`src/rtl/dmem_port_arbiter.sv`:
```
// DTCM port arbiter between the load unit and the store-buffer drain.
// Optional perf counters are built only with DMEM_ARB_PERF_EN defined.
module dmem_port_arbiter #(
    parameter int STARVE_LIMIT = 4,
    parameter int SB_HIGH_WM   = 6,
    parameter int SB_LOW_WM    = 2,
    parameter int BURST_MAX    = 4
) (
    input  logic        clk,
    input  logic        rst,
    input  logic        ld_req_valid,
    input  logic [31:0] ld_req_addr,
    output logic        ld_req_ready,
    input  logic        sb_req_valid,
    input  logic [31:0] sb_req_addr,
    input  logic [31:0] sb_req_data,
    input  logic [3:0]  sb_req_byte_sel,
    input  logic [3:0]  sb_count,
    output logic        sb_req_ready,
    input  logic        recovery_stall,
    input  logic        flush,
    output logic        dmem_en,
    output logic [3:0]  dmem_we,
    output logic [31:0] dmem_addr,
    output logic [31:0] dmem_wdata,
    output logic        ld_data_pending,
    output logic [31:0] perf_ld_block_cnt,
    output logic [31:0] perf_st_grant_cnt
);

    typedef enum logic [0:0] {
        LOAD_PRI    = 1'b0,
        STORE_BURST = 1'b1
    } state_t;

    localparam int SW = $clog2(STARVE_LIMIT + 1);
    localparam int BW = $clog2(BURST_MAX + 1);

    state_t          state;
    state_t          state_nxt;
    logic [SW-1:0]   starve_cnt;
    logic [SW-1:0]   starve_nxt;
    logic [BW-1:0]   burst_cnt;
    logic [BW-1:0]   burst_nxt;

    logic            active;
    logic            ld_gnt;
    logic            st_gnt;
    logic            sb_high;
    logic            sb_low;
    logic            starve_hit;
    logic            burst_done;

    // Grants are only possible out of reset and while the pipe is not frozen
    assign active  = rst & ~recovery_stall;

    // Occupancy thresholds use the count seen before this cycle's grant
    assign sb_high = int'(sb_count) >= SB_HIGH_WM;
    assign sb_low  = int'(sb_count) <= (SB_LOW_WM + 1);

    // Priority grant: loads first in LOAD_PRI, stores first in STORE_BURST
    always_comb begin
        ld_gnt = 1'b0;
        st_gnt = 1'b0;
        if (active) begin
            unique case (state)
                LOAD_PRI: begin
                    ld_gnt = ld_req_valid;
                    st_gnt = sb_req_valid & ~ld_req_valid;
                end
                STORE_BURST: begin
                    st_gnt = sb_req_valid;
                    ld_gnt = ld_req_valid & ~sb_req_valid;
                end
                default: begin
                    ld_gnt = 1'b0;
                    st_gnt = 1'b0;
                end
            endcase
        end
    end

    assign ld_req_ready = ld_gnt;
    assign sb_req_ready = st_gnt;

    // Starvation counter: counts stores losing to loads, saturates at limit
    always_comb begin
        starve_nxt = starve_cnt;
        if (st_gnt) begin
            starve_nxt = '0;
        end else if (state == LOAD_PRI && sb_req_valid
                     && int'(starve_cnt) < STARVE_LIMIT) begin
            starve_nxt = starve_cnt + SW'(1);
        end
    end

    // Burst counter: held at zero in LOAD_PRI so every burst starts clean
    always_comb begin
        burst_nxt = burst_cnt;
        if (state == LOAD_PRI) begin
            burst_nxt = '0;
        end else if (st_gnt && int'(burst_cnt) < BURST_MAX) begin
            burst_nxt = burst_cnt + BW'(1);
        end
    end

    assign starve_hit = int'(starve_nxt) >= STARVE_LIMIT;
    assign burst_done = int'(burst_nxt) >= BURST_MAX;

    // Next-state logic for the load/store priority FSM
    always_comb begin
        state_nxt = state;
        unique case (state)
            LOAD_PRI: begin
                if (sb_high || starve_hit) begin
                    state_nxt = STORE_BURST;
                end
            end
            STORE_BURST: begin
                if (!sb_req_valid) begin
                    state_nxt = LOAD_PRI;
                end else if (st_gnt && (burst_done || sb_low)) begin
                    state_nxt = LOAD_PRI;
                end
            end
            default: begin
                state_nxt = LOAD_PRI;
            end
        endcase
    end

    // State and arbitration counters; frozen while recovery_stall is high
    always_ff @(posedge clk or negedge rst) begin
        if (!rst) begin
            state      <= LOAD_PRI;
            starve_cnt <= '0;
            burst_cnt  <= '0;
        end else if (!recovery_stall) begin
            state      <= state_nxt;
            starve_cnt <= starve_nxt;
            burst_cnt  <= burst_nxt;
        end
    end

    // Read response flag; flush wins over both a new grant and a stall hold
    always_ff @(posedge clk or negedge rst) begin
        if (!rst) begin
            ld_data_pending <= 1'b0;
        end else if (flush) begin
            ld_data_pending <= 1'b0;
        end else if (!recovery_stall) begin
            ld_data_pending <= ld_gnt;
        end
    end

    // DTCM port mux driven straight from the current grant
    always_comb begin
        dmem_en    = 1'b0;
        dmem_we    = 4'h0;
        dmem_addr  = 32'h0;
        dmem_wdata = 32'h0;
        unique case (1'b1)
            ld_gnt: begin
                dmem_en   = 1'b1;
                dmem_addr = ld_req_addr;
            end
            st_gnt: begin
                dmem_en    = 1'b1;
                dmem_we    = sb_req_byte_sel;
                dmem_addr  = sb_req_addr;
                dmem_wdata = sb_req_data;
            end
            default: begin
                dmem_en = 1'b0;
            end
        endcase
    end

`ifdef DMEM_ARB_PERF_EN
    logic [31:0] ld_block_q;
    logic [31:0] st_grant_q;

    // Free-running perf counters; no grants occur during a stall so they hold
    always_ff @(posedge clk or negedge rst) begin
        if (!rst) begin
            ld_block_q <= 32'h0;
            st_grant_q <= 32'h0;
        end else begin
            if (st_gnt && ld_req_valid) begin
                ld_block_q <= ld_block_q + 32'd1;
            end
            if (st_gnt) begin
                st_grant_q <= st_grant_q + 32'd1;
            end
        end
    end

    assign perf_ld_block_cnt = ld_block_q;
    assign perf_st_grant_cnt = st_grant_q;
`else
    assign perf_ld_block_cnt = 32'h0;
    assign perf_st_grant_cnt = 32'h0;
`endif

endmodule

```
`config.mk`:
```
export PLATFORM = ihp-sg13g2
export DESIGN_NAME = dmem_port_arbiter
export DESIGN_NICKNAME = d
export VERILOG_FILES = /design/src/rtl/dmem_port_arbiter.sv
export SDC_FILE = /design/constraint.sdc
export NUM_CORES = 1
export LEC_CHECK = 0
export ABC_AREA = 0
export BUFFER_PORTS_ARGS = -buffer_cell sg13g2_buf_2
export CORE_MARGIN = 17
export CORE_UTILIZATION = 32
export CTS_BUF_LIST = sg13g2_buf_4 sg13g2_buf_8
export DETAILED_ROUTE_END_ITERATION = 8
export PLACE_DENSITY = 0.81
export REMOVE_ABC_BUFFERS = 1
export SETUP_SLACK_MARGIN = 0.3
export SLEW_MARGIN = 0
export SYNTH_ARGS = -nofsm -noshare
export SYNTH_HDL_FRONTEND = slang
export SYNTH_SLANG_ARGS = --single-unit
```
`constraint.sdc`:
```
create_clock -name clk -period 1.27 [get_ports clk]
set_clock_uncertainty 0.15 [all_clocks]
set_input_delay 0 -clock clk [delete_from_list [all_inputs] [get_ports clk]]
set_output_delay 0 -clock clk [all_outputs]
set_load 0.005 [all_outputs]
```
`ihp-sg13g2_excerpts/config.mk`:
```
# From ihp-sg13g2/config.mk (excerpt)
# A value set with ?= is a default, which the design's own settings replace.
export DONT_USE_CELLS += \
sg13g2_lgcp_1 \
sg13g2_sighold \
sg13g2_slgcp_1 \
sg13g2_dfrbp_2
export IO_PLACER_V ?= Metal2
export IO_PLACER_H ?= Metal3
export MIN_ROUTING_LAYER    ?= Metal2
export MAX_ROUTING_LAYER    ?= Metal5
```
`ihp-sg13g2_excerpts/tech.lef`:
```
# From ihp-sg13g2/lef/sg13g2_tech.lef (excerpt)
LAYER Metal1
  TYPE ROUTING ;
  DIRECTION HORIZONTAL ;
  PITCH 0.42 ;
  WIDTH 0.16 ;
END Metal1
LAYER Metal2
  TYPE ROUTING ;
  DIRECTION VERTICAL ;
  PITCH 0.48 ;
  WIDTH 0.20 ;
END Metal2
LAYER Metal3
  TYPE ROUTING ;
  DIRECTION HORIZONTAL ;
  PITCH 0.42 ;
  WIDTH 0.20 ;
END Metal3
LAYER Metal4
  TYPE ROUTING ;
  DIRECTION VERTICAL ;
  PITCH 0.48 ;
  WIDTH 0.20 ;
END Metal4
LAYER Metal5
  TYPE ROUTING ;
  DIRECTION HORIZONTAL ;
  PITCH 0.42 ;
  WIDTH 0.20 ;
END Metal5
# From ihp-sg13g2/lef/sg13g2_stdcell.lef (excerpt)
SITE CoreSite
  CLASS CORE ;
  SIZE 0.48 BY 3.78 ;
END CoreSite
```
`ihp-sg13g2_excerpts/setRC.tcl`:
```
# From ihp-sg13g2/setRC.tcl (excerpt)
# kohm/um and pF/um, for estimates until the routed wires are extracted.
set_layer_rc -layer Metal2 -resistance 2.53519E-03 -capacitance 1.69121E-04
set_layer_rc -layer Metal3 -resistance 1.54329E-03 -capacitance 1.82832E-04
set_layer_rc -layer Metal4 -resistance 6.31424E-04 -capacitance 1.66454E-04
set_layer_rc -layer Metal5 -resistance 6.84051E-04 -capacitance 8.57431E-05
set_wire_rc -signal -resistance 2.07259E-03 -capacitance 1.73072E-04
set_wire_rc -clock -resistance 2.48603E-03 -capacitance 1.44812E-04
```
`ihp-sg13g2_excerpts/cells.lib`:
```
/* Excerpt of the cell library that the flow read, with its values unchanged. It holds, for a
   selection of cell families, the type with the most total area after synthesis (run 1). It also
   covers part of the worst setup path after synthesis (run 1). Delay tables are given for some arcs
   of that path, cut to the rows and columns near its slews and loads. Where several tables fit an
   arc's edges, the slowest sets its delay; tables that set no delay on this path are left out.
   Other cells, attributes and tables are omitted. */
/* ihp-sg13g2/lib/sg13g2_stdcell_typ_1p20V_25C.lib */
library (sg13g2_stdcell_typ_1p20V_25C) {
  delay_model : table_lookup;
  capacitive_load_unit (1,pf);
  leakage_power_unit : "1pW";
  time_unit : "1ns";
  voltage_unit : "1V";
  nom_temperature : 25;
  nom_voltage : 1.2;
  operating_conditions (sg13g2_stdcell_typ_1p20V_25C) {
    process : 1;
    temperature : 25;
    voltage : 1.2;
  }
  lu_table_template (TIMING_DELAY_7x7ds1) {
    variable_1 : input_net_transition;
    variable_2 : total_output_net_capacitance;
  }
  cell (sg13g2_a21o_1) {
    area : 12.7008;
    pin (X) {
      direction : "output";
      function : "((A1*A2)+B1)";
      max_capacitance : 0.3;
      timing () {
        related_pin : "A2";
        timing_sense : positive_unate;
        timing_type : combinational;
        when : "!B1";
        cell_fall (TIMING_DELAY_7x7ds1) {
          index_1 ("0.0186, 0.0966, 0.174");
          index_2 ("0.001, 0.0234, 0.039");
          values ( \
            "0.100553, 0.165033, 0.201213", \
            "0.131804, 0.196942, 0.23306", \
            "0.153553, 0.220067, 0.256482" \
          );
        }
      }
    }
    pin (A1) {
      direction : "input";
      capacitance : 0.00271758;
      rise_capacitance : 0.00270998;
      fall_capacitance : 0.00272519;
    }
    pin (A2) {
      direction : "input";
      capacitance : 0.00280734;
      rise_capacitance : 0.00285139;
      fall_capacitance : 0.00276328;
    }
    pin (B1) {
      direction : "input";
      capacitance : 0.00263163;
      rise_capacitance : 0.00269596;
      fall_capacitance : 0.00256731;
    }
  }
  cell (sg13g2_and2_1) {
    area : 9.072;
    cell_leakage_power : 137.61;
    pin (X) {
      direction : "output";
      function : "(A*B)";
      max_capacitance : 0.3;
    }
    pin (A) {
      direction : "input";
      capacitance : 0.00254256;
      rise_capacitance : 0.00254437;
      fall_capacitance : 0.00254074;
    }
    pin (B) {
      direction : "input";
      capacitance : 0.00253612;
      rise_capacitance : 0.0025895;
      fall_capacitance : 0.00248274;
    }
  }
  cell (sg13g2_and3_1) {
    area : 12.7008;
    pin (X) {
      direction : "output";
      function : "(A*B*C)";
      max_capacitance : 0.3;
      timing () {
        related_pin : "B";
        timing_sense : positive_unate;
        timing_type : combinational;
        cell_rise (TIMING_DELAY_7x7ds1) {
          index_1 ("0.0186, 0.0966, 0.174");
          index_2 ("0.001, 0.0234, 0.039");
          values ( \
            "0.0991048, 0.174572, 0.218677", \
            "0.129781, 0.205969, 0.250111", \
            "0.152556, 0.230409, 0.27465" \
          );
        }
      }
    }
    pin (A) {
      direction : "input";
      capacitance : 0.00253572;
      rise_capacitance : 0.0025286;
      fall_capacitance : 0.00254283;
    }
    pin (B) {
      direction : "input";
      capacitance : 0.00251441;
      rise_capacitance : 0.00255653;
      fall_capacitance : 0.00247229;
    }
    pin (C) {
      direction : "input";
      capacitance : 0.00252248;
      rise_capacitance : 0.00257661;
      fall_capacitance : 0.00246835;
    }
  }
  cell (sg13g2_buf_1) {
    area : 7.2576;
    cell_leakage_power : 110.317;
    pin (X) {
      direction : "output";
      function : "A";
      max_capacitance : 0.3;
    }
    pin (A) {
      direction : "input";
      capacitance : 0.00226339;
      rise_capacitance : 0.00229273;
      fall_capacitance : 0.00223405;
    }
  }
  cell (sg13g2_buf_16) {
    area : 45.36;
    pin (X) {
      direction : "output";
      function : "A";
      max_capacitance : 4.8;
      timing () {
        related_pin : "A";
        timing_sense : positive_unate;
        timing_type : combinational;
        cell_rise (TIMING_DELAY_7x7ds1) {
          index_1 ("0.0186, 0.0966");
          index_2 ("0.001, 0.3744, 0.624");
          values ( \
            "0.0559696, 0.129942, 0.174003", \
            "0.09361, 0.168776, 0.212744" \
          );
        }
      }
    }
    pin (A) {
      direction : "input";
      capacitance : 0.0170499;
      rise_capacitance : 0.0173358;
      fall_capacitance : 0.016764;
    }
  }
  cell (sg13g2_dfrbpq_1) {
    area : 48.9888;
    cell_leakage_power : 510.516;
    pin (Q) {
      direction : "output";
      function : "IQ";
      max_capacitance : 0.3;
      timing () {
        related_pin : "CLK";
        timing_sense : non_unate;
        timing_type : rising_edge;
        cell_rise (TIMING_DELAY_7x7ds1) {
          index_1 ("0.0186, 0.0966");
          index_2 ("0.001, 0.0234, 0.039");
          values ( \
            "0.156312, 0.221556, 0.264872", \
            "0.193883, 0.259702, 0.303134" \
          );
        }
      }
    }
    pin (CLK) {
      direction : "input";
      capacitance : 0.00276968;
      rise_capacitance : 0.00296935;
      fall_capacitance : 0.00253673;
    }
    pin (D) {
      direction : "input";
      capacitance : 0.00141962;
      rise_capacitance : 0.00140953;
      fall_capacitance : 0.00142972;
    }
    pin (RESET_B) {
      direction : "input";
      capacitance : 0.00508666;
      rise_capacitance : 0.00509659;
      fall_capacitance : 0.00507838;
    }
    ff (IQ,IQN) {
      clear : "RESET_B'";
      clocked_on : "CLK";
      next_state : "D";
    }
  }
  cell (sg13g2_o21ai_1) {
    area : 9.072;
    pin (Y) {
      direction : "output";
      function : "!((A1+A2)*B1)";
      max_capacitance : 0.3;
      timing () {
        related_pin : "A1";
        timing_sense : negative_unate;
        timing_type : combinational;
        cell_fall (TIMING_DELAY_7x7ds1) {
          index_1 ("0.0186, 0.0966");
          index_2 ("0.001, 0.0234");
          values ( \
            "0.0463427, 0.141384", \
            "0.0732122, 0.176555" \
          );
        }
      }
    }
    pin (A1) {
      direction : "input";
      capacitance : 0.00337155;
      rise_capacitance : 0.00346418;
      fall_capacitance : 0.00327892;
    }
    pin (A2) {
      direction : "input";
      capacitance : 0.0033406;
      rise_capacitance : 0.00352754;
      fall_capacitance : 0.00315366;
    }
    pin (B1) {
      direction : "input";
      capacitance : 0.00320963;
      rise_capacitance : 0.00329962;
      fall_capacitance : 0.00311964;
    }
  }
}
```
After elaboration in Yosys (flattened, before gate mapping)

Cells that the tools add are included.

Input bits: 110
Logic and storage cells: 45
Flip-flop bits (word level): 8
Output and inout bits: 136

Order comparisons: 6
Bitwise operators: 7
Add/subtract/negate cells: 2
Multiplexer cells: 18
Reductions and logical operators: 7
Equality and inequality tests: 1

Operators by type and width:

| cell                | count |
|---|---|
| $pmux 32 s2         | 1 |
| $mux 32             | 1 |
| $mux 3              | 4 |
| $mux 1              | 8 |
| $add 3x1->3 const B | 2 |
| $ge 3x3->1 const B  | 2 |
| $lt 3x3->1 const B  | 2 |
| $pmux 1 s2          | 3 |
| $ge 4x3->1 const B  | 1 |
| $le 4x2->1 const B  | 1 |
| $logic_and 1x1->1   | 4 |
| $mux 4              | 1 |
| $not 1->1           | 4 |
| $and 1x1->1         | 3 |
| $logic_or 1x1->1    | 2 |
| $ne 2x1->1 const B  | 1 |
| $reduce_or 2->1     | 1 |

Longest topological paths before layout

Gate-level depths: netlist (run 1).

Depth in word-level cells: 13
Depth in mapped cells: 8
Gate-level depth less buffers: 4

Worst setup path after synthesis (run 1)

No wires, ideal clock.

Path kind: reg2reg
Start: register state
End: register starve_cnt[0]
Slack: 0.251 ns
Data arrival time: 0.750 ns
Cell stages (with the launch flop): 7
Path buffers: 2
Setup time: 0.119 ns
Period minus slack after synthesis: 1.019 ns
Required time: 1.001 ns
Cells stage by stage: dfrbpq_1 > nand2b_1 > and3_1 > buf_8 > buf_16 > o21ai_1 > a21o_1

Longest elaborated chain between the ends: 5
Elaborated cells on any way between the ends: 7
Classes of those cells: 4 x mux; 1 x bitwise; 2 x reduce/logical

Ends and longest elaborated chain:

| element                                            | line | text |
|---|---|---|
| start: declaration                                 | 39   | `state_t state;` |
| start signal: assignment                           | 139  | `state <= state_nxt;` |
| branches (longest 4 deep; another with $pmux 1 s2) | -    |  |
| $mux 3 *                                           | 89   | `if (st_gnt) begin` |
| end signal: assignment                             | 140  | `starve_cnt <= starve_nxt;` |
| end: declaration                                   | 41   | `logic [SW-1:0] starve_cnt;` |

Every way passes the cells marked *.
A chain may end at the register's enable or synchronous reset.

Worst setup path in the final report (run 1)

Start: register state
End: output port dmem_wdata[26]

Longest elaborated chain between the ends: 4

Ends and longest elaborated chain:

| element          | line | text |
|---|---|---|
| $not 1->1        | -    |  |
| $pmux 1 s2 *     | 66   | `unique case (state)` |
| $mux 1 *         | 65   | `if (active) begin` |
| $mux 32 *        | 162  | `unique case (1'b1)` |
| end: declaration | 25   | `output logic [31:0] dmem_wdata,` |

Every way passes the cells marked *; elsewhere a longest branch is shown, timed or not.

Use of the excerpt's cells after synthesis (run 1)

Instances and area:

| library cell                  | count | area (sq um) |
|---|---|---|
| buf_1                         | 64    | 464.5 |
| dfrbpq_1                      | 8     | 391.9 |
| and2_1                        | 39    | 353.8 |
| buf_16                        | 1     | 45.4 |
| a21o_1                        | 3     | 38.1 |
| and3_1                        | 3     | 38.1 |
| o21ai_1                       | 2     | 18.1 |
| types not in the excerpt (18) | 116   | 1111.0 |
| all cells                     | 236   | 2460.9 |

Cell delays on the worst setup path before layout (run 1)

No wires, ideal clock.

Path kind: reg2reg
Clock arrival at the launching flip-flop: 0.0000 ns

Arcs:

| library cell | arc    | edge in and out | input transition (ns) | load capacitance (pF) | cell delay (ns) |
|---|---|---|---|---|---|
| dfrbpq_1     | CLK->Q | rise->rise      | 0.0000                | 0.0192                | 0.2001 |
| nand2b_1     | A_N->Y | rise->rise      | 0.0868                | 0.0057                | 0.0950 |
| and3_1       | B->X   | rise->rise      | 0.0377                | 0.0087                | 0.1326 |
| buf_8        | A->X   | rise->rise      | 0.0539                | 0.0289                | 0.0840 |
| buf_16       | A->X   | rise->rise      | 0.0294                | 0.0532                | 0.0716 |
| o21ai_1      | A1->Y  | rise->fall      | 0.0276                | 0.0028                | 0.0570 |
| a21o_1       | A2->X  | fall->fall      | 0.0376                | 0.0014                | 0.1094 |

Data arrival time: 0.7497 ns
Required time: 1.0011 ns
Slack: 0.2514 ns

==> results of run 1 <==
## worst reg2reg max path: cells and delay by family (launching register included)
kind,cells,stage delay [ps]
AND/OR/NAND/NOR,2,220
buffers and inverters,3,210
multiplexers,1,170
flip-flops,1,200
AO/OA/AOI/OAI,1,100
## worst min-delay path by stage
stage / start / endpoint / slack (ps) / depth (start not counted)
6_report: sb_req_valid / starve_cnt[2] / 10 / 4
3_5_place_dp: flush / ld_data_pending / -30 / 2
4_1_cts: sb_count[1] / state / 5 / 5
5_1_grt: sb_count[1] / state / 20 / 5
2_1_floorplan: flush / ld_data_pending / -90 / 1
3_3_place_gp: flush / ld_data_pending / -30 / 2
## what timing repair did
item	CTS	global route
hold buffers	3	0
setup endpoints to repair	79	79
hold endpoints to repair	2	0
pin swaps	14	11
resized for setup	20	8
setup buffers	9	2
## cell families (layout without fill, tap and decap cells)
logic type,count (synthesis),in the layout
AOI/OAI and AO/OA,43,43
xor gates and xnor gates,1,1
buffers and inverters,115,257
DFF,8,8
muxes,1,1
other,1,64
and+or+nand+nor,67,67
## placed cells by master (no fill, tap or decap), types with 3 or more instances in the layout
cell type               n
sg13g2_a21o_1           3
sg13g2_a21oi_1          6
sg13g2_a22oi_1         32
sg13g2_and2_1          39
sg13g2_buf_1           16
sg13g2_buf_16           4
sg13g2_buf_2          183
sg13g2_buf_4            7
sg13g2_buf_8            7
sg13g2_dfrbpq_1         7
sg13g2_dlygate4sd3_1    3
sg13g2_inv_1           37
sg13g2_nor2_1          10
sg13g2_tielo           64
## stage by stage
stage                     power, mW  hold slack (ps)  cell area (um^2)
final                         1.243            9.540              4433
after global placement       0.9878           -32.87              4057
after floorplan              0.7197           -94.15              2157
after CTS                     1.205            5.239              4340
after global routing          1.314            19.86              4433
after detailed placement      1.006           -31.33              4057
## power by group
| part | internal, mW | switching (mW) | total, mW |
|---|---|---|---|
| Clock | 0.0862 | 0.0530 | 0.139 |
| Combinational | 0.337 | 0.262 | 0.599 |
| Sequential | 0.456 | 0.0490 | 0.505 |
| Total | 0.879 | 0.364 | 1.24 |
## cell type report
class / count / area, um^2 / area share (%)
Timing Repair Buffer: 217 / 2230 / 50.31
Inverter: 37 / 201.4 / 4.544
Tie cell: 64 / 464.5 / 10.48
Clock buffer: 3 / 43.55 / 0.9824
Sequential cell: 8 / 393.7 / 8.883
Multi-Input combinational cell: 112 / 1100 / 24.81
## metal layers
metal	global-route usage [%]	vias up	wire (um)
Metal4	0	0	246
Metal3	14.53	37	5101
Metal2	24.89	917	6169
Metal5	0	-	0
Metal1	-	1042	-
## registers in the layout, indices dropped and copies added, names as in the netlist
| name | cells |
|---|---|
| ld_data_pending | 1 |
| starve_cnt | 3 |
| state | 1 |
| burst_cnt | 3 |
==> metrics.log, run 1 <==
INFO  metric status = finished clean
INFO  metric syn-instance-count = 236
INFO  metric ys_seq_elements = 8
INFO  metric path_depth = 7
INFO  metric drc = 0
INFO  metric die_height = 121.7 um
INFO  metric cts_max_path_buffers = 2
INFO  metric num_antenna_cells = 0
INFO  metric clock_transition_at_the_registers_of_the_reported_paths = 40 ps
INFO  metric route.vias.total = 1996
INFO  metric route.detailed.vias_per_inst = 4.526
INFO  metric worst_ep_required_time = 1120 ps
INFO  metric num-nets-final = 553
INFO  metric power.density = 280.4 nW/um^2
INFO  metric crit-reg2reg-launch = state
INFO  metric period_needed = 1173 ps
INFO  metric ratio_of_cells_with_drive_above_1_in_the_final_layout = 46.49%
INFO  metric power.ir.vdd_worst = 2742 uV
INFO  metric vias_in_the_first_global_route = 2020
INFO  metric core_area = 7265 um^2
INFO  metric worst_ep_arrival = 1020 ps
INFO  metric critPathLaunchType = flop
INFO  metric slew_headroom = 91.21%
INFO  metric die_area = 14810 um^2
INFO  metric critical_path.max_fanout = 8
INFO  metric min_path_type = primary input to flop
INFO  metric dp_cells = 424
INFO  metric power.leakage = 215.7 nW
INFO  metric final_core_utilization = 61.01%
INFO  metric detail_route.wl_per_cell = 26.12 um
INFO  metric drv.max_cap_violation_count = 0
INFO  metric setup_tns = 0 ps
INFO  metric tap-cell-count = 0
INFO  metric grt_start_max_net_pins = 9
INFO  metric synth_comb_area_leader = buffers and inverters
INFO  metric antenna_left = 0
INFO  metric r2r_slack = 100 ps
INFO  metric yosys.area.top_type = sg13g2_buf_1
INFO  metric ctsRootBufferMaster = sg13g2_buf_4
INFO  metric cts-buffers-inserted = 3
INFO  metric post-route-worst-setup-slack = 97.41 ps
INFO  metric fillCellCount = 401
INFO  metric rows = 22
INFO  metric synthesis.area = 2462 um^2
INFO  metric postSynthAreaPerCell = 10.43 um^2
INFO  metric grt_setup_unrepaired = yes
INFO  metric final-instance-count-excl-fill = 441
INFO  metric setup_viol_count_final = 0
INFO  metric fanout_violations = 0
INFO  metric firstDrtPassIters = 4
INFO  metric critical_path.most_common_cell = sg13g2_buf_16
INFO  metric timing.final.crit_share = 92.33%
INFO  metric post_synthesis_compound_gate_area_fraction = 18.60%
INFO  metric r2r_end = burst_cnt[1]
INFO  metric grt_pass1_wl = 15540 um
INFO  metric fmax = 852.8 MHz
INFO  metric die-width = 121.7 um
INFO  metric synth_largest_type_area_fraction = 18.87%
INFO  metric place_congestion = 0.5926
INFO  metric post_synth_xor_area_fraction = 0.5898%
INFO  metric yosys_warnings = 1
INFO  metric end_kind = output pin
INFO  metric endpoint = dmem_wdata[26]
INFO  metric timing.critical_path.slowest_cell_delay = 200 ps
INFO  metric gr-usage-all-layers = 9.551%
INFO  metric reg2regPathDepth = 7
INFO  metric timing.critical_path.slowest_stage_cell = sg13g2_dfrbpq_2
INFO  metric critPathBufInv = 4
INFO  metric drt_first_iter_violations = 97
INFO  metric areaGrowthSynthToFinish = 80.03%
INFO  metric detail_route.wirelength = 11520 um
INFO  metric postSynth.topFlopCell = sg13g2_dfrbpq_1
INFO  metric antenna_found_initial = 0
INFO  metric post-synth-top-count-cell = sg13g2_buf_1
INFO  metric tritoncts_num_sinks = 8
INFO  metric cts_tree = done
INFO  metric cp-startpoint = state
INFO  metric synth_sequential_area_ratio = 15.93%
INFO  metric synth-simple-area-share = 24.70%
INFO  metric hpwl_after_detailed_placement = 10200 um
INFO  metric slew_violations = 0
INFO  metric floorplan.initialDensity = 33.89%
INFO  metric synth_commonest_cells = 64 x sg13g2_buf_1, 39 x sg13g2_and2_1, 37 x sg13g2_inv_1, 32 x sg13g2_a22oi_1, 10 x sg13g2_nor2_1
INFO  metric hold_violations = 0
INFO  metric synthDistinctLibCells = 25
INFO  metric netlist_top_cells_area = sg13g2_buf_1 19%, sg13g2_dfrbpq_1 16%, sg13g2_and2_1 14%
INFO  metric cpLargestDelayFamily = simple AND/OR/NAND/NOR gates
INFO  metric worst_skew_pair_later_pin_latency = 160 ps
INFO  metric critical_path_class = flop to output pin
INFO  metric cp_cell_sequence = nand2b_1, and3_2, buf_8, buf_16, buf_16, and2_1, buf_2
INFO  metric worst-slew-pin-transition = 220.5 ps
INFO  metric floorplan.io_pins = 246
INFO  metric synth_mux_area_share = 0.7373%
INFO  metric place_worst_setup_slack = 67.40 ps
INFO  metric buffer_ports.inserted = 180
INFO  metric globalRoute.totalOverflow = 0
INFO  metric ctsHtreeMaxLevel = 1
No activity file was read; power rests on OpenSTA's default activity.
==> inputs of run 2 (changes only) <==
ABC_AREA = 1   (was 0)
CTS_BUF_LIST = default   (was sg13g2_buf_4 sg13g2_buf_8)
==> run 2 against run 1 <==
Effect of this change: global-route usage barely moved; synthesized cell count grew 14%; utilization rose by 8.5 points; non-clock buffer count grew 6; final area is 13% higher; largest cell class unchanged; power shrank 7.8%; sequential power down 12%; combinational power fell by 7.0%; area after synthesis fell by 1.8%.
==> metrics.log, run 2 <==
INFO  metric synthesis.area = 2417 um^2
INFO  metric timing.critical_path.slowest_stage_cell = sg13g2_dfrbpq_2
INFO  metric cts_tree = done
INFO  metric buffer_ports.inserted = 180
INFO  metric post_synth_xor_area_fraction = 0%
INFO  metric drt_first_iter_violations = 105
INFO  metric layout_top_registers = burst_cnt: 3 flops, starve_cnt: 3 flops
INFO  metric die_height = 120.9 um
INFO  metric drv.max_cap_violation_count = 0
INFO  metric tap-cell-count = 0
INFO  metric timing.hold.ws = 9.550 ps
INFO  metric hpwl_after_detailed_placement = 9738 um
INFO  metric cts-buffers-inserted = 3
INFO  metric syn-instance-count = 268
INFO  metric critPathLaunchType = flop
INFO  metric detail_route.wirelength = 11990 um
INFO  metric setup_tns = 0 ps
INFO  metric globalRoute.totalOverflow = 0
INFO  metric critPathBufInv = 2
INFO  metric postPlaceCellArea = 4124 um^2
INFO  metric ctsRootBufferMaster = sg13g2_buf_4
INFO  metric clock_transition_at_the_registers_of_the_reported_paths = 40 ps
INFO  metric post-route-worst-setup-slack = 39.90 ps
INFO  metric synthDistinctLibCells = 20
INFO  metric slew_headroom = 92.28%
INFO  metric fanout_violations = 0
INFO  metric synth-simple-area-share = 34.23%
INFO  metric period_needed = 1230 ps
INFO  metric place_congestion = 0.6679
INFO  metric worst_ep_arrival = 1120 ps
INFO  metric power.leakage = 184.0 nW
INFO  metric cts_max_path_buffers = 2
INFO  metric die-width = 120.9 um
INFO  metric finish.instance_area = 4993 um^2
INFO  metric antenna_left = 0
INFO  metric postSynth.topFlopCell = sg13g2_dfrbpq_1
INFO  metric layout_commonest_cell = sg13g2_buf_2
INFO  metric detail_route.wl_per_cell = 24.81 um
INFO  metric slew_violations = 0
INFO  metric critical_path.max_fanout = 5
INFO  metric synth_commonest_cells = 68 x sg13g2_buf_1, 44 x sg13g2_nand2_1, 40 x sg13g2_inv_1, 37 x sg13g2_nor2b_1, 34 x sg13g2_o21ai_1
INFO  metric post_synthesis_compound_gate_area_fraction = 16.14%
INFO  metric fmax = 812.9 MHz
INFO  metric drc = 0
INFO  metric yosys.area.top_type = sg13g2_buf_1
INFO  metric areaGrowthSynthToFinish = 106.6%
INFO  metric ctsHtreeMaxLevel = 1
INFO  metric post-synth-top-count-cell = sg13g2_buf_1
INFO  metric num-nets-final = 595
INFO  metric worst-slew-pin-transition = 193.7 ps
INFO  metric synth_largest_type_area_fraction = 20.42%
INFO  metric layout.cells.most_common_list = 183 x sg13g2_buf_2, 64 x sg13g2_tielo, 37 x sg13g2_inv_1
INFO  metric vias_in_the_first_global_route = 1984
INFO  metric grt_start_max_net_pins = 9
INFO  metric floorplan.io_pins = 246
INFO  metric gr-usage-all-layers = 9.540%
INFO  metric critical_path_class = flop to flop
INFO  metric antenna_found_initial = 0
INFO  metric setup_viol_count_final = 0
INFO  metric grt_pass1_wl = 15060 um
INFO  metric synth_comb_area_leader = simple AND/OR/NAND/NOR gates
INFO  metric cp_cell_sequence = buf_8, inv_4, nand4_1, o21ai_1, nand2_1, nand2_2, a21oi_2, a21oi_1
INFO  metric worst_ep_required_time = 1160 ps
INFO  metric route.vias.total = 2071
INFO  metric route.detailed.vias_per_inst = 4.288
INFO  metric ratio_of_cells_with_drive_above_1_in_the_final_layout = 53.42%
INFO  metric grt_setup_unrepaired = yes
INFO  metric end_kind = flop
INFO  metric rows = 22
INFO  metric tritoncts_num_sinks = 8
INFO  metric timing.critical_path.slowest_cell_delay = 220 ps
INFO  metric core_area = 7185 um^2
INFO  metric place_worst_setup_slack = 82.84 ps
INFO  metric cpLargestDelayFamily = simple AND/OR/NAND/NOR gates
INFO  metric power.ir.vdd_worst = 2410 uV
INFO  metric floorplan.initialDensity = 33.64%
INFO  metric hold_violations = 0
INFO  metric firstDrtPassIters = 4
INFO  metric postSynthAreaPerCell = 9.018 um^2
INFO  metric num_antenna_cells = 0
INFO  metric die_area = 14620 um^2
INFO  metric status = finished clean
INFO  metric worst_skew_pair_later_pin_latency = 160 ps
INFO  metric min_path_type = primary input to flop
INFO  metric fillCellCount = 368
INFO  metric netlist_top_cells_area = sg13g2_buf_1 20%, sg13g2_dfrbpq_1 16%, sg13g2_nor2b_1 14%
INFO  metric ys_seq_elements = 8
INFO  metric power.density = 229.6 nW/um^2
INFO  metric synth_mux_area_share = 0%
INFO  metric report.power.total = 1.146 mW
INFO  metric timing.final.crit_share = 96.86%
INFO  metric synth_sequential_area_ratio = 16.22%
INFO  metric yosys_warnings = 1
## run 2: cell families (layout without fill, tap and decap cells)
logic type,Yosys count,after routing
AOI/OAI and AO/OA,43,43
DFF,8,8
buffers and inverters,116,268
other,1,64
and+or+nand+nor,100,100
## run 2: worst min-delay path, delay by kind of cell
kind / cells / cell delay [ps]
AOI/OAI and AO/OA: 3 / 160
buffers and inverters: 1 / 60
and+or+nand+nor: 1 / 40
## run 2: stage by stage
step | cells | util (%)
detailed placement | 458 | 57.40
CTS | 474 | 64.42
finish | 483 | 69.49
global route | 483 | 69.49
floorplan | 257 | -
global placement | 458 | 57.40
## run 2: report_power, final
| group | internal, mW | total (mW) | switching (mW) |
|---|---|---|---|
| clock network | 0.0864 | 0.145 | 0.0586 |
| logic | 0.316 | 0.557 | 0.241 |
| registers | 0.414 | 0.445 | 0.0307 |
## run 2: metal layers
metal | track usage, % | up-vias | wire length [um]
Metal3 | 14.86 | 39 | 4949
Metal1 | - | 1121 | -
Metal4 | 0 | 0 | 151
Metal5 | 0 | - | 0
Metal2 | 24.42 | 911 | 6885
## run 2: final cells by class
class / instances / area [um^2] / area share, %
inverter: 42 / 255.8 / 5.124
sequential: 8 / 393.7 / 7.885
tie: 64 / 464.5 / 9.302
multi-input combinational: 143 / 1388 / 27.80
clock buffer: 3 / 43.55 / 0.8721
timing repair buffer: 223 / 2448 / 49.02
## run 2: final timing paths
path / startpoint / slack (ps) / end / depth (start not counted)
max in group asynchronous: rst / 640 / starve_cnt[0] / 2
worst min-delay path: sb_count[3] / 10 / state / 5
worst max register to register: state / 40 / state / 8
worst min register to register: ld_data_pending / 150 / ld_data_pending / 2
worst max-delay path: state / 40 / state / 8
min in group asynchronous: rst / 90 / state / 2
## run 2: timing repair
action                                 CTS  global route
pin swaps                                6             7
hold buffers                             4             1
setup endpoints to repair               78            77
resized for setup                       48            51
setup buffers                            9             8
endpoints found under the hold margin   10             1
